### config.mk
export PLATFORM = ihp-sg13g2
export DESIGN_NAME = fifo_burst_arbiter
export DESIGN_NICKNAME = d
export VERILOG_FILES = /design/src/rtl/fifo_burst_arbiter.sv
export SDC_FILE = /design/constraint.sdc
export NUM_CORES = 1
export LEC_CHECK = 0
export BUFFER_PORTS_ARGS = -buffer_cell sg13g2_buf_2
export CORE_AREA = 18 18 121 94
export DETAILED_ROUTE_END_ITERATION = 8
export DIE_AREA = 0 0 139 112
export PLACE_DENSITY = 0.85
export SYNTH_ARGS = -nofsm -noshare
export SYNTH_HDL_FRONTEND = slang
export SYNTH_SLANG_ARGS = --single-unit
### constraint.sdc
create_clock -name clk -period 1.6 [get_ports clk]
set_clock_uncertainty 0.2 [all_clocks]
set_input_delay 0.16 -clock clk [delete_from_list [all_inputs] [get_ports clk]]
set_output_delay 0.16 -clock clk [all_outputs]
set_load 0.1 [all_outputs]
### src/rtl/fifo_burst_arbiter.sv
// fifo_burst_arbiter: round-robin burst scheduler for the FIFO write port.
// Define FIFO_BURST_ARB_TIMEOUT_EN to abort bursts whose owner stays idle for 16 cycles.
module fifo_burst_arbiter #(
  parameter int NREQ      = 4,
  parameter int DWIDTH    = 32,
  parameter int ADDRWIDTH = 6,
  parameter int FIFODEPTH = 44,
  parameter int BURSTLEN  = 8
) (
  input  logic                   clk,
  input  logic                   rst,
  input  logic [NREQ-1:0]        req,
  input  logic [NREQ-1:0]        last,
  input  logic [NREQ*DWIDTH-1:0] din,
  output logic [NREQ-1:0]        gnt,
  output logic [NREQ-1:0]        ack,
  input  logic                   w_full,
  input  logic [ADDRWIDTH:0]     w_counter,
  output logic                   w_en,
  output logic [DWIDTH-1:0]      w_data,
  output logic                   busy,
  output logic                   abort
);
  localparam int RW = $clog2(NREQ);
  localparam int CW = $clog2(BURSTLEN + 1);
  localparam logic [ADDRWIDTH:0] DEPTH = (ADDRWIDTH + 1)'(FIFODEPTH);
  localparam logic [ADDRWIDTH:0] BLEN  = (ADDRWIDTH + 1)'(BURSTLEN);
  typedef enum logic {IDLE, BURST} state_t;
  state_t            state_q;
  logic [RW-1:0]     rr_q, g_q, pick_d;
  logic              pick_ok_d;
  logic [CW-1:0]     cnt_q;
  logic [NREQ-1:0]   gnt_q;
  logic              busy_q;
  logic [ADDRWIDTH:0] free_d;
  logic              done_d, timeout_d;
  // A lagging w_counter only overstates occupancy, so this never over-grants.
  assign free_d = (w_counter > DEPTH) ? '0 : DEPTH - w_counter;
  always_comb begin
    pick_ok_d = 1'b0;
    pick_d    = '0;
    for (int k = 1; k <= NREQ; k++) begin
      if (!pick_ok_d && req[(int'(rr_q) + k) % NREQ]) begin
        pick_ok_d = 1'b1;
        pick_d    = RW'((int'(rr_q) + k) % NREQ);
      end
    end
  end
  assign w_en   = busy_q & req[g_q] & ~w_full;
  assign w_data = din[int'(g_q)*DWIDTH +: DWIDTH];
  assign ack    = gnt_q & {NREQ{w_en}};
  assign gnt    = gnt_q;
  assign busy   = busy_q;
  assign done_d = w_en & (last[g_q] | (cnt_q == CW'(BURSTLEN - 1)));
`ifdef FIFO_BURST_ARB_TIMEOUT_EN
  logic [4:0] idle_q;
  logic       abort_q;
  assign timeout_d = busy_q & ~req[g_q] & (idle_q == 5'd15);
  assign abort     = abort_q;
`else
  assign timeout_d = 1'b0;
  assign abort     = 1'b0;
`endif
  always_ff @(posedge clk or posedge rst) begin
    if (rst) begin
      state_q <= IDLE;
      rr_q    <= RW'(NREQ - 1);
      g_q     <= '0;
      cnt_q   <= '0;
      gnt_q   <= '0;
      busy_q  <= 1'b0;
`ifdef FIFO_BURST_ARB_TIMEOUT_EN
      idle_q  <= '0;
      abort_q <= 1'b0;
`endif
    end else if (state_q == IDLE) begin
      if (pick_ok_d && free_d >= BLEN) begin
        state_q <= BURST;
        g_q     <= pick_d;
        gnt_q   <= NREQ'(1) << pick_d;
        busy_q  <= 1'b1;
      end
    end else begin
      if (w_en) cnt_q <= cnt_q + 1'b1;
`ifdef FIFO_BURST_ARB_TIMEOUT_EN
      idle_q <= req[g_q] ? '0 : idle_q + 1'b1;
      if (timeout_d) abort_q <= 1'b1;
`endif
      if (done_d || timeout_d) begin
        state_q <= IDLE;
        rr_q    <= g_q;
        gnt_q   <= '0;
        busy_q  <= 1'b0;
        cnt_q   <= '0;
`ifdef FIFO_BURST_ARB_TIMEOUT_EN
        idle_q  <= '0;
`endif
      end
    end
  end
endmodule

==> flow_summary_export.csv, run 1 <==
group,metric,value,unit
die,die_w,139,um
die,die_h,112,um
global_route,grt.overflow.total,0,
global_route,grt_pass1_vias,2069,
timing,drv_slew,0,
drt,drt_iter0_markers,77,
finish,antenna_cells,0,
global_route,metal2_usage,27.4,%
worst_setup_path,cp_max_fo,8,
global_route,busiest_layer,"Metal2",
logic_synthesis,syn_inst,128,
clocking,insertion_delay,180,ps
drt,ant_nets,0,
logic_synthesis,yosys_warnings,1,
power,p_leak,189,nW
global_route,grt_max_degree,9,
die,core_area,7380,sq um
die,rows,19,
global_route,antenna_found_initial,0,
logic_synthesis,syn_nets,274,
finish,area_growth,99.4,%
worst_setup_path,cp-end-kind,"output port",
die,ios,189,
die,tap_cells,0,
logic_synthesis,postSynthAreaPerCell,21.5,sq um
timing,worst_slew_pin_slew,233,ps
drt,drc,0,
drt,first_pass_iters,4,
drt,routed_via_density,5.92,
logic_synthesis,ys_ff_latch,14,
global_route,grt_use_total,10.4,%
finish,drive_above_1_share,63.9,%
flow_run,drv_cap,0,
clocking,cts_buffers,3,
worst_setup_path,startpoint_type,"flop",
global_route,grt_util_metal4,0.462,%
die,die_area,15600,sq um
drt,num_vias,1919,
placement,pre_cts_ws,67.0,ps
placement,dpl.hpwl,11.1,mm
clocking,cts_sinks,14,
drt,routed_wl,12.2,mm
timing,setup_tns,0,ps
timing,setup_slack,54.8,ps
placement,io_buffers,187,
power,ir_drop,0.00720,V
clocking,root_buffer,"buf_4",
drt,wl_per_cell,37.7,um
finish,fillers,307,
global_route,use_metal3,15.6,%
timing,finalHoldViolations,0,
timing,rsz0062_at_grt,"false",
clocking,cts_tree,"built",
clocking,clockBufferDepth,2,
global_route,grt_pass1_wl,17.6,mm
logic_synthesis,ys_types,26,
placement,finalWeightedCongestion,0.639,
worst_setup_path,critPathRequiredTime,1240,ps
finish,finalNetCount,471,
timing,setup_viol,0,
die,initial_utilization,37.2,%
worst_setup_path,critical_path_class,"reg -> out",
status,status,"finished clean",
timing,fin_crit_sh,96.6,%
timing,finalWorstPathRequiredPeriod,1550,ps
timing,max_slew_margin,90.7,%
logic_synthesis,syn_area,2750,sq um
clocking,htree_levels,1,
timing,fmax,647,MHz
finish,regArea,689,sq um
worst_setup_path,rrSetupSlack,160,ps
power,power_density,1020,nW/um^2
clocking,hold_buffers,0,
timing,drv_fanout,0,
worst_setup_path,worstPathArrival,1190,ps
clocking,clkTransAtPathRegs,50,ps
logic_synthesis,yosysSeqAreaShare,25.0,%
min_path,hp-class,"in -> reg",
finish,multi_input_area,1890,sq um
-- cell type report --
cell class | instances | share of cell area, %
Clock buffer | 4 | 0.927
Inverter | 7 | 0.696
Multi-Input combinational cell | 95 | 34.5
Sequential cell | 14 | 12.6
Tie cell | 1 | 0.132
Timing Repair Buffer | 203 | 51.1
-- routing by layer --
metal	wire (um)	vias up	share of wire (%)
Metal5	0	-	0
Metal4	328	0	2.7
Metal3	5150	49	42
Metal2	6750	921	55
Metal1	-	949	-
-- stage by stage --
stage	instances	power [W]	area (sq um)	hold slack [ps]	util [%]
final	324	0.00558	5480	49.4	74.2
after CTS	324	0.00557	5470	36.3	74.2
after detailed placement	320	0.00541	5410	65.7	73.3
after global placement	320	0.00533	5410	64.0	73.3
after global routing	324	0.00571	5480	60.1	74.2
after floorplan	128	0.00370	2760	53.3	-
-- path summary, 6_finish.rpt --
path,cells past startpoint,end,start
hold / removal,4,gnt[0],w_counter[6]
hold reg to reg,2,cnt_q[3],cnt_q[3]
setup reg to reg,6,rr_q[0],g_q[0]
max in group asynchronous,4,cnt_q[1],rst
setup / recovery,4,w_data[26],g_q[0]
min in group asynchronous,2,rr_q[1],rst
-- where the power goes --
group	internal, W	total (W)	switching, W
Combinational	0.00215	0.00464	0.00249
Clock	0.0000763	0.000152	0.0000752
Sequential	0.000669	0.000780	0.000111
-- synth_stat cells --
cell type | instances | area (sq um)
inv_1 | 7 | 38.1
nor3_1 | 1 | 9.07
dfrbpq_1 | 14 | 686
nor2b_1 | 2 | 18.1
buf_2 | 3 | 27.2
buf_16 | 1 | 45.4
a22oi_1 | 1 | 10.8
nand2_1 | 4 | 29.0
or4_1 | 1 | 14.5
nand2b_1 | 5 | 45.4
nand3_1 | 5 | 45.4
or2_1 | 2 | 18.1
nand3b_1 | 2 | 25.4
buf_1 | 6 | 43.5
nor4_1 | 1 | 10.9
a21o_1 | 2 | 25.4
mux2_1 | 1 | 18.1
nor4_2 | 1 | 21.8
a21oi_1 | 6 | 54.4
tielo | 1 | 7.26
and3_1 | 2 | 25.4
o21ai_1 | 15 | 136
and2_1 | 5 | 45.4
buf_4 | 1 | 14.5
nor2_1 | 5 | 36.3
mux4_1 | 34 | 1300
-- sequential cells by signal (all words and copies together) (netlist names) --
signal	count
cnt_q	4
g_q	2
gnt	4
state_q	1
rr_q	2
busy	1
-- worst max-delay path: stages (launching register included) --
cell,delay (ps)
dfrbpq_2,250
buf_1,130
buf_4,170
mux4_1,250
buf_2,200
-- cell usage in the layout (no fill, tap or decap), types with 2 or more instances in the layout --
cell	instances
a21o_1	2
and2_2	4
nor2_1	5
mux4_1	34
buf_16	26
buf_2	168
a21oi_1	6
nand2_1	4
o21ai_1	15
buf_4	5
dfrbpq_1	12
dfrbpq_2	2
nor2b_1	2
nand3b_1	2
nand3_1	5
or2_1	2
and3_1	2
buf_1	7
nand2b_1	5
inv_1	7
-- kinds of logic after synthesis --
logic type | Yosys count | share of synthesized area [%]
AOI/OAI and AO/OA | 24 | 8.26
buffers and inverters | 18 | 6.14
DFF | 14 | 25.0
muxes | 35 | 47.8
other | 1 | 0.264
and+or+nand+nor | 36 | 12.5
-- repair_timing --
item / in CTS / in global routing
gates cloned: 0 / 0
resized for setup: 6 / 2
setup endpoints to repair: 32 / 12
setup buffers: 0 / 0
(Power assumes the default switching activity.)
==> run 2: changes to the inputs <==
- CTS_CLUSTER_SIZE: default -> 4
- PLACE_DENSITY: 0.85 -> default
- PLACE_DENSITY_LB_ADDON: default -> 0.08
==> run 2 against run 1 <==
  * Flip-flop and latch count did not move
  * Cell area is 2.2% lower
  * Non-clock buffer count rose by 1
  * Routed wire length shrank 1.9%
  * Die area unchanged
  * Critical path depth unchanged
  * Global-route usage down 0.38 points
  * Largest cell class unchanged
==> flow_summary_export.csv, run 2 (synthesis results as in run 1) <==
group,metric,value,unit
status,status,"finished clean",
die,rows,19,
timing,drv_fanout,0,
die,initial_utilization,37.2,%
worst_setup_path,cp_max_fo,8,
clocking,htree_levels,1,
die,die_w,139,um
worst_setup_path,critical_path_class,"reg -> out",
drt,wl_per_cell,36.9,um
global_route,grt.overflow.total,0,
power,p_leak,188,nW
worst_setup_path,cp-end-kind,"output port",
clocking,cts_sinks,14,
power,pwr-share-comb,83.6,%
timing,fin_crit_sh,95.1,%
drt,ant_nets,0,
timing,finalWorstPathRequiredPeriod,1520,ps
finish,stdcell_count,325,
power,seqPwrFrac,13.8,%
finish,multi_input_area,1890,sq um
timing,fmax,657,MHz
drt,first_pass_iters,4,
clocking,hold_buffers,0,
worst_setup_path,startpoint_type,"flop",
clocking,clkTransAtPathRegs,50,ps
clocking,insertion_delay,180,ps
power,power.switching,0.00267,W
drt,routed_wl,12.0,mm
flow_run,drv_cap,0,
global_route,grt_pass1_vias,2020,
power,ir_drop,0.00836,V
clocking,clockBufferDepth,2,
power,power_frac_clock,2.6,%
global_route,grt_use_total,10.1,%
global_route,antenna_found_initial,0,
finish,mostFrequentLayoutCell,"buf_2",
finish,regArea,689,sq um
placement,dpl.hpwl,10.8,mm
die,ios,189,
finish,fillers,332,
placement,finalWeightedCongestion,0.665,
power,power_density,1040,nW/um^2
timing,setup_viol,0,
finish,area_growth,95.0,%
global_route,grt_max_degree,9,
global_route,grt_pass1_wl,16.6,mm
clocking,cts_tree,"built",
timing,worst_slew_pin_slew,226,ps
drt,drc,0,
drt,drt_iter0_markers,75,
min_path,hp-class,"in -> reg",
power,swShare,47.9,%
timing,finalHoldViolations,0,
placement,io_buffers,187,
timing,setup_tns,0,ps
clocking,root_buffer,"buf_4",
die,core_area,7380,sq um
die,die_area,15600,sq um
clocking,cts_buffers,3,
die,tap_cells,0,
timing,drv_slew,0,
finish,antenna_cells,0,
drt,routed_via_density,5.59,
timing,rsz0062_at_grt,"false",
finish,drive_above_1_share,63.4,%
power,p_int,0.00291,W
timing,max_slew_margin,91.0,%
drt,num_vias,1817,
finish,finalNetCount,472,
finish,mostFrequentLayoutCells,"buf_2, mux4_1, buf_16",
placement,placed_cells,321,
worst_setup_path,worstPathArrival,1160,ps
worst_setup_path,critPathRequiredTime,1240,ps
die,die_h,112,um
-- run 2: cell count changes in the layout (fill, tap and decap cells not counted), sizes merged --
| cell | change |
|---|---|
| buf | +1 |
-- run 2: area by class of cell --
class	instances	share of cell area [%]
Timing Repair Buffer	204	50.0
Clock buffer	4	0.949
Tie cell	1	0.136
Sequential cell	14	12.9
Inverter	7	0.711
Multi-Input combinational cell	95	35.3
-- run 2: what timing repair did --
item                                   in CTS  in global routing
gates resized for setup                    10                  4
endpoints found under the hold margin       0                  0
setup buffers                               0                  0
setup endpoints to repair                  32                 37
-- run 2: through the flow --
stage          hold WS (ps)  util (%)  cell area (sq um)  setup slack, ps  power [W]
4_1_cts                26.6      72.5               5350             2.19    0.00558
6_report               30.7      72.6               5360             77.7    0.00558
3_5_place_dp           78.8      71.2               5250             54.6    0.00539
3_3_place_gp           63.1      71.2               5250              143    0.00536
2_1_floorplan          53.3         -               2760             91.9    0.00370
5_1_grt                27.9      72.6               5360             12.3    0.00573
-- run 2: power by group through the flow --
stage / Sequential [W] / Combinational [W] / Clock, W
final: 0.000768 / 0.00467 / 0.000148
after global routing: 0.000787 / 0.00477 / 0.000165
after CTS: 0.000769 / 0.00466 / 0.000151
after detailed placement: 0.000775 / 0.00462 / 0
after global placement: 0.000767 / 0.00459 / 0
after floorplan: 0.000906 / 0.00279 / 0
-- run 2: worst paths after layout --
path / slack (ps) / cells past startpoint / endpoint / start
worst max register to register: 140 / 6 / gnt[0] / g_q[0]
worst min register to register: 90 / 2 / cnt_q[3] / cnt_q[3]
worst min-delay path: 30 / 4 / gnt[0] / w_counter[6]
max in group asynchronous: 910 / 3 / cnt_q[0] / rst
min in group asynchronous: 50 / 2 / cnt_q[2] / rst
worst max-delay path: 80 / 4 / w_data[6] / g_q[0]
-- run 2: metal layers --
layer / wire length [um] / part of all wire (%) / track usage, %
Metal2: 7270 / 61 / 28.2
Metal4: 98 / 0.82 / 0
Metal5: 0 / 0 / 0
Metal3: 4620 / 39 / 14.1
-- run 2: critical path, stage by stage (launching register included) --
cell and delay, ps:
dfrbpq_2 240, buf_2 130, buf_4 180, mux4_1 310
buf_16 120
==> run 3: changes to the inputs <==
- CORE_AREA: 18 18 121 94 -> 18 18 127 98
- DIE_AREA: 0 0 139 112 -> 0 0 145 116
- PLACE_DENSITY: default -> 0.78
- PLACE_DENSITY_LB_ADDON: 0.08 -> default
- clock period: 1.6 -> 1.2 ns (I/O delays scaled with it)
==> run 3 against run 2 <==
  * The flow now finishes with violations (setup timing)
  * Total power grew 55%
  * Critical endpoint is now ack[3]
  * Routed wire length grew 5.0%
  * Sequential share of layout area shrank 1.9 points
  * Non-clock buffer count grew 21
  * Via count grew 9.1%
  * Setup slack lost 260 ps
  * First-iteration DRC count shrank 39%
  * Highest routed layer unchanged
  * Die area grew 8.0%
  * Cell area grew 18%
==> flow_summary_export.csv, run 3 (synthesis results as in run 1) <==
group,metric,value,unit
global_route,use_metal3,15.4,%
status,violations,"setup timing",
die,die_w,145,um
placement,io_buffers,187,
drt,first_pass_iters,4,
global_route,grt_pass1_vias,2179,
status,status,"finished with violations",
power,power_density,1370,nW/um^2
power,p_leak,215,nW
global_route,grt.overflow.total,0,
drt,routed_via_density,5.73,
finish,antenna_cells,0,
timing,setup_viol,49,
timing,setup_slack,-178,ps
global_route,grt_max_degree,9,
timing,fmax,726,MHz
worst_setup_path,critical_path_class,"reg -> out",
placement,dpl_cell_area,5920,sq um
die,core_area,8200,sq um
flow_run,drv_cap,0,
timing,worst_slew_pin_slew,248,ps
drt,num_vias,1982,
timing,setup_tns,-6560,ps
worst_setup_path,worstPathArrival,1060,ps
drt,routed_wl,12.6,mm
finish,design_area,6300,sq um
die,ios,189,
finish,area_growth,129,%
finish,fin_util,76.8,%
clocking,clockBufferDepth,2,
finish,mostFrequentLayoutCells,"buf_2, buf_16, mux4_1",
drt,ant_nets,0,
timing,drv_fanout,0,
die,rows,20,
clocking,clkTransAtPathRegs,50,ps
global_route,antenna_found_initial,0,
worst_setup_path,cp-end-kind,"output port",
timing,drv_slew,0,
placement,placed_cells,329,
finish,finalNetCount,493,
timing,fin_crit_sh,115,%
clocking,root_buffer,"buf_4",
timing,rsz0062_at_grt,"true",
die,die_area,16800,sq um
die,die_h,116,um
timing,finalWorstPathRequiredPeriod,1380,ps
global_route,grt_use_total,9.74,%
clocking,cts_tree,"built",
global_route,grt_pass1_wl,18.2,mm
placement,finalWeightedCongestion,0.628,
finish,drive_above_1_share,64.5,%
clocking,cts_buffers,3,
drt,drt_iter0_markers,46,
worst_setup_path,cp_max_fo,6,
finish,fillers,295,
placement,pre_cts_ws,-107,ps
global_route,grt_util_metal4,0.137,%
clocking,insertion_delay,180,ps
drt,wl_per_cell,36.4,um
min_path,hp-class,"in -> reg",
clocking,cts_sinks,14,
die,tap_cells,0,
die,initial_utilization,33.5,%
timing,max_slew_margin,90.1,%
global_route,busiest_layer,"Metal2",
finish,mostFrequentLayoutCell,"buf_2",
worst_setup_path,startpoint_type,"flop",
clocking,hold_buffers,0,
global_route,metal2_usage,24.6,%
clocking,htree_levels,1,
placement,dpl.hpwl,10.7,mm
power,ir_drop,0.0139,V
worst_setup_path,critPathRequiredTime,880,ps
finish,stdcell_count,346,
drt,drc,0,
timing,finalHoldViolations,0,
run 3: cell types whose count changed in the layout (fill, tap and decap cells not counted), moves of 5 or more:
cell / delta
buf_4: -5
buf_16: +19
buf_2: -9
buf_8: +6
buf_1: +10
run 3: layout make-up:
type,instances,area [sq um],share of cell area (%)
clock buffers,4,50.8,0.807
tie cells,1,7.26,0.115
inverters,7,38.1,0.605
repair buffers,225,3600,57.2
flip-flops and latches,14,691,11.0
multi-input cells,95,1910,30.3
run 3: power breakdown:
part / internal (W) / switching [W]
clock network: 0.000102 / 0.000101
registers: 0.000894 / 0.000122
logic: 0.00385 / 0.00358
total: 0.00484 / 0.00380
run 3: worst max-delay path: stages, from the launching register on:
cell and delay (ps):
dfrbpq_2 220, mux4_1 220, buf_1 70, and2_2 130, and2_2 140, buf_16 100
run 3: path summary, 6_finish.rpt:
kind | startpoint | end | slack [ps] | cells past startpoint
worst max register to register | g_q[0] | gnt[1] | -160 | 7
max in group asynchronous | rst | gnt[0] | 530 | 3
worst min register to register | gnt[2] | gnt[2] | 110 | 2
min in group asynchronous | rst | g_q[1] | 140 | 2
worst min-delay path | w_counter[6] | gnt[0] | 9 | 4
worst max-delay path | g_q[0] | ack[3] | -180 | 5
run 3: per-layer routing:
| metal | up-vias | routed length [um] |
|---|---|---|
| Metal1 | 996 | - |
| Metal3 | 55 | 5550 |
| Metal2 | 931 | 6770 |
| Metal4 | 0 | 270 |
| Metal5 | - | 0 |
run 3: repair_timing:
item,CTS,global route
resized for setup,25,7
hold endpoints to repair,0,0
setup buffers,8,5
setup endpoints to repair,47,49
pin swaps,8,4
run 3: through the flow:
stage,hold slack [ps],power (W)
floorplan,53.3,0.00501
global placement,63.1,0.00794
detailed placement,65.3,0.00801
CTS,4.29,0.00851
global route,11.4,0.00886
finish,9.40,0.00864
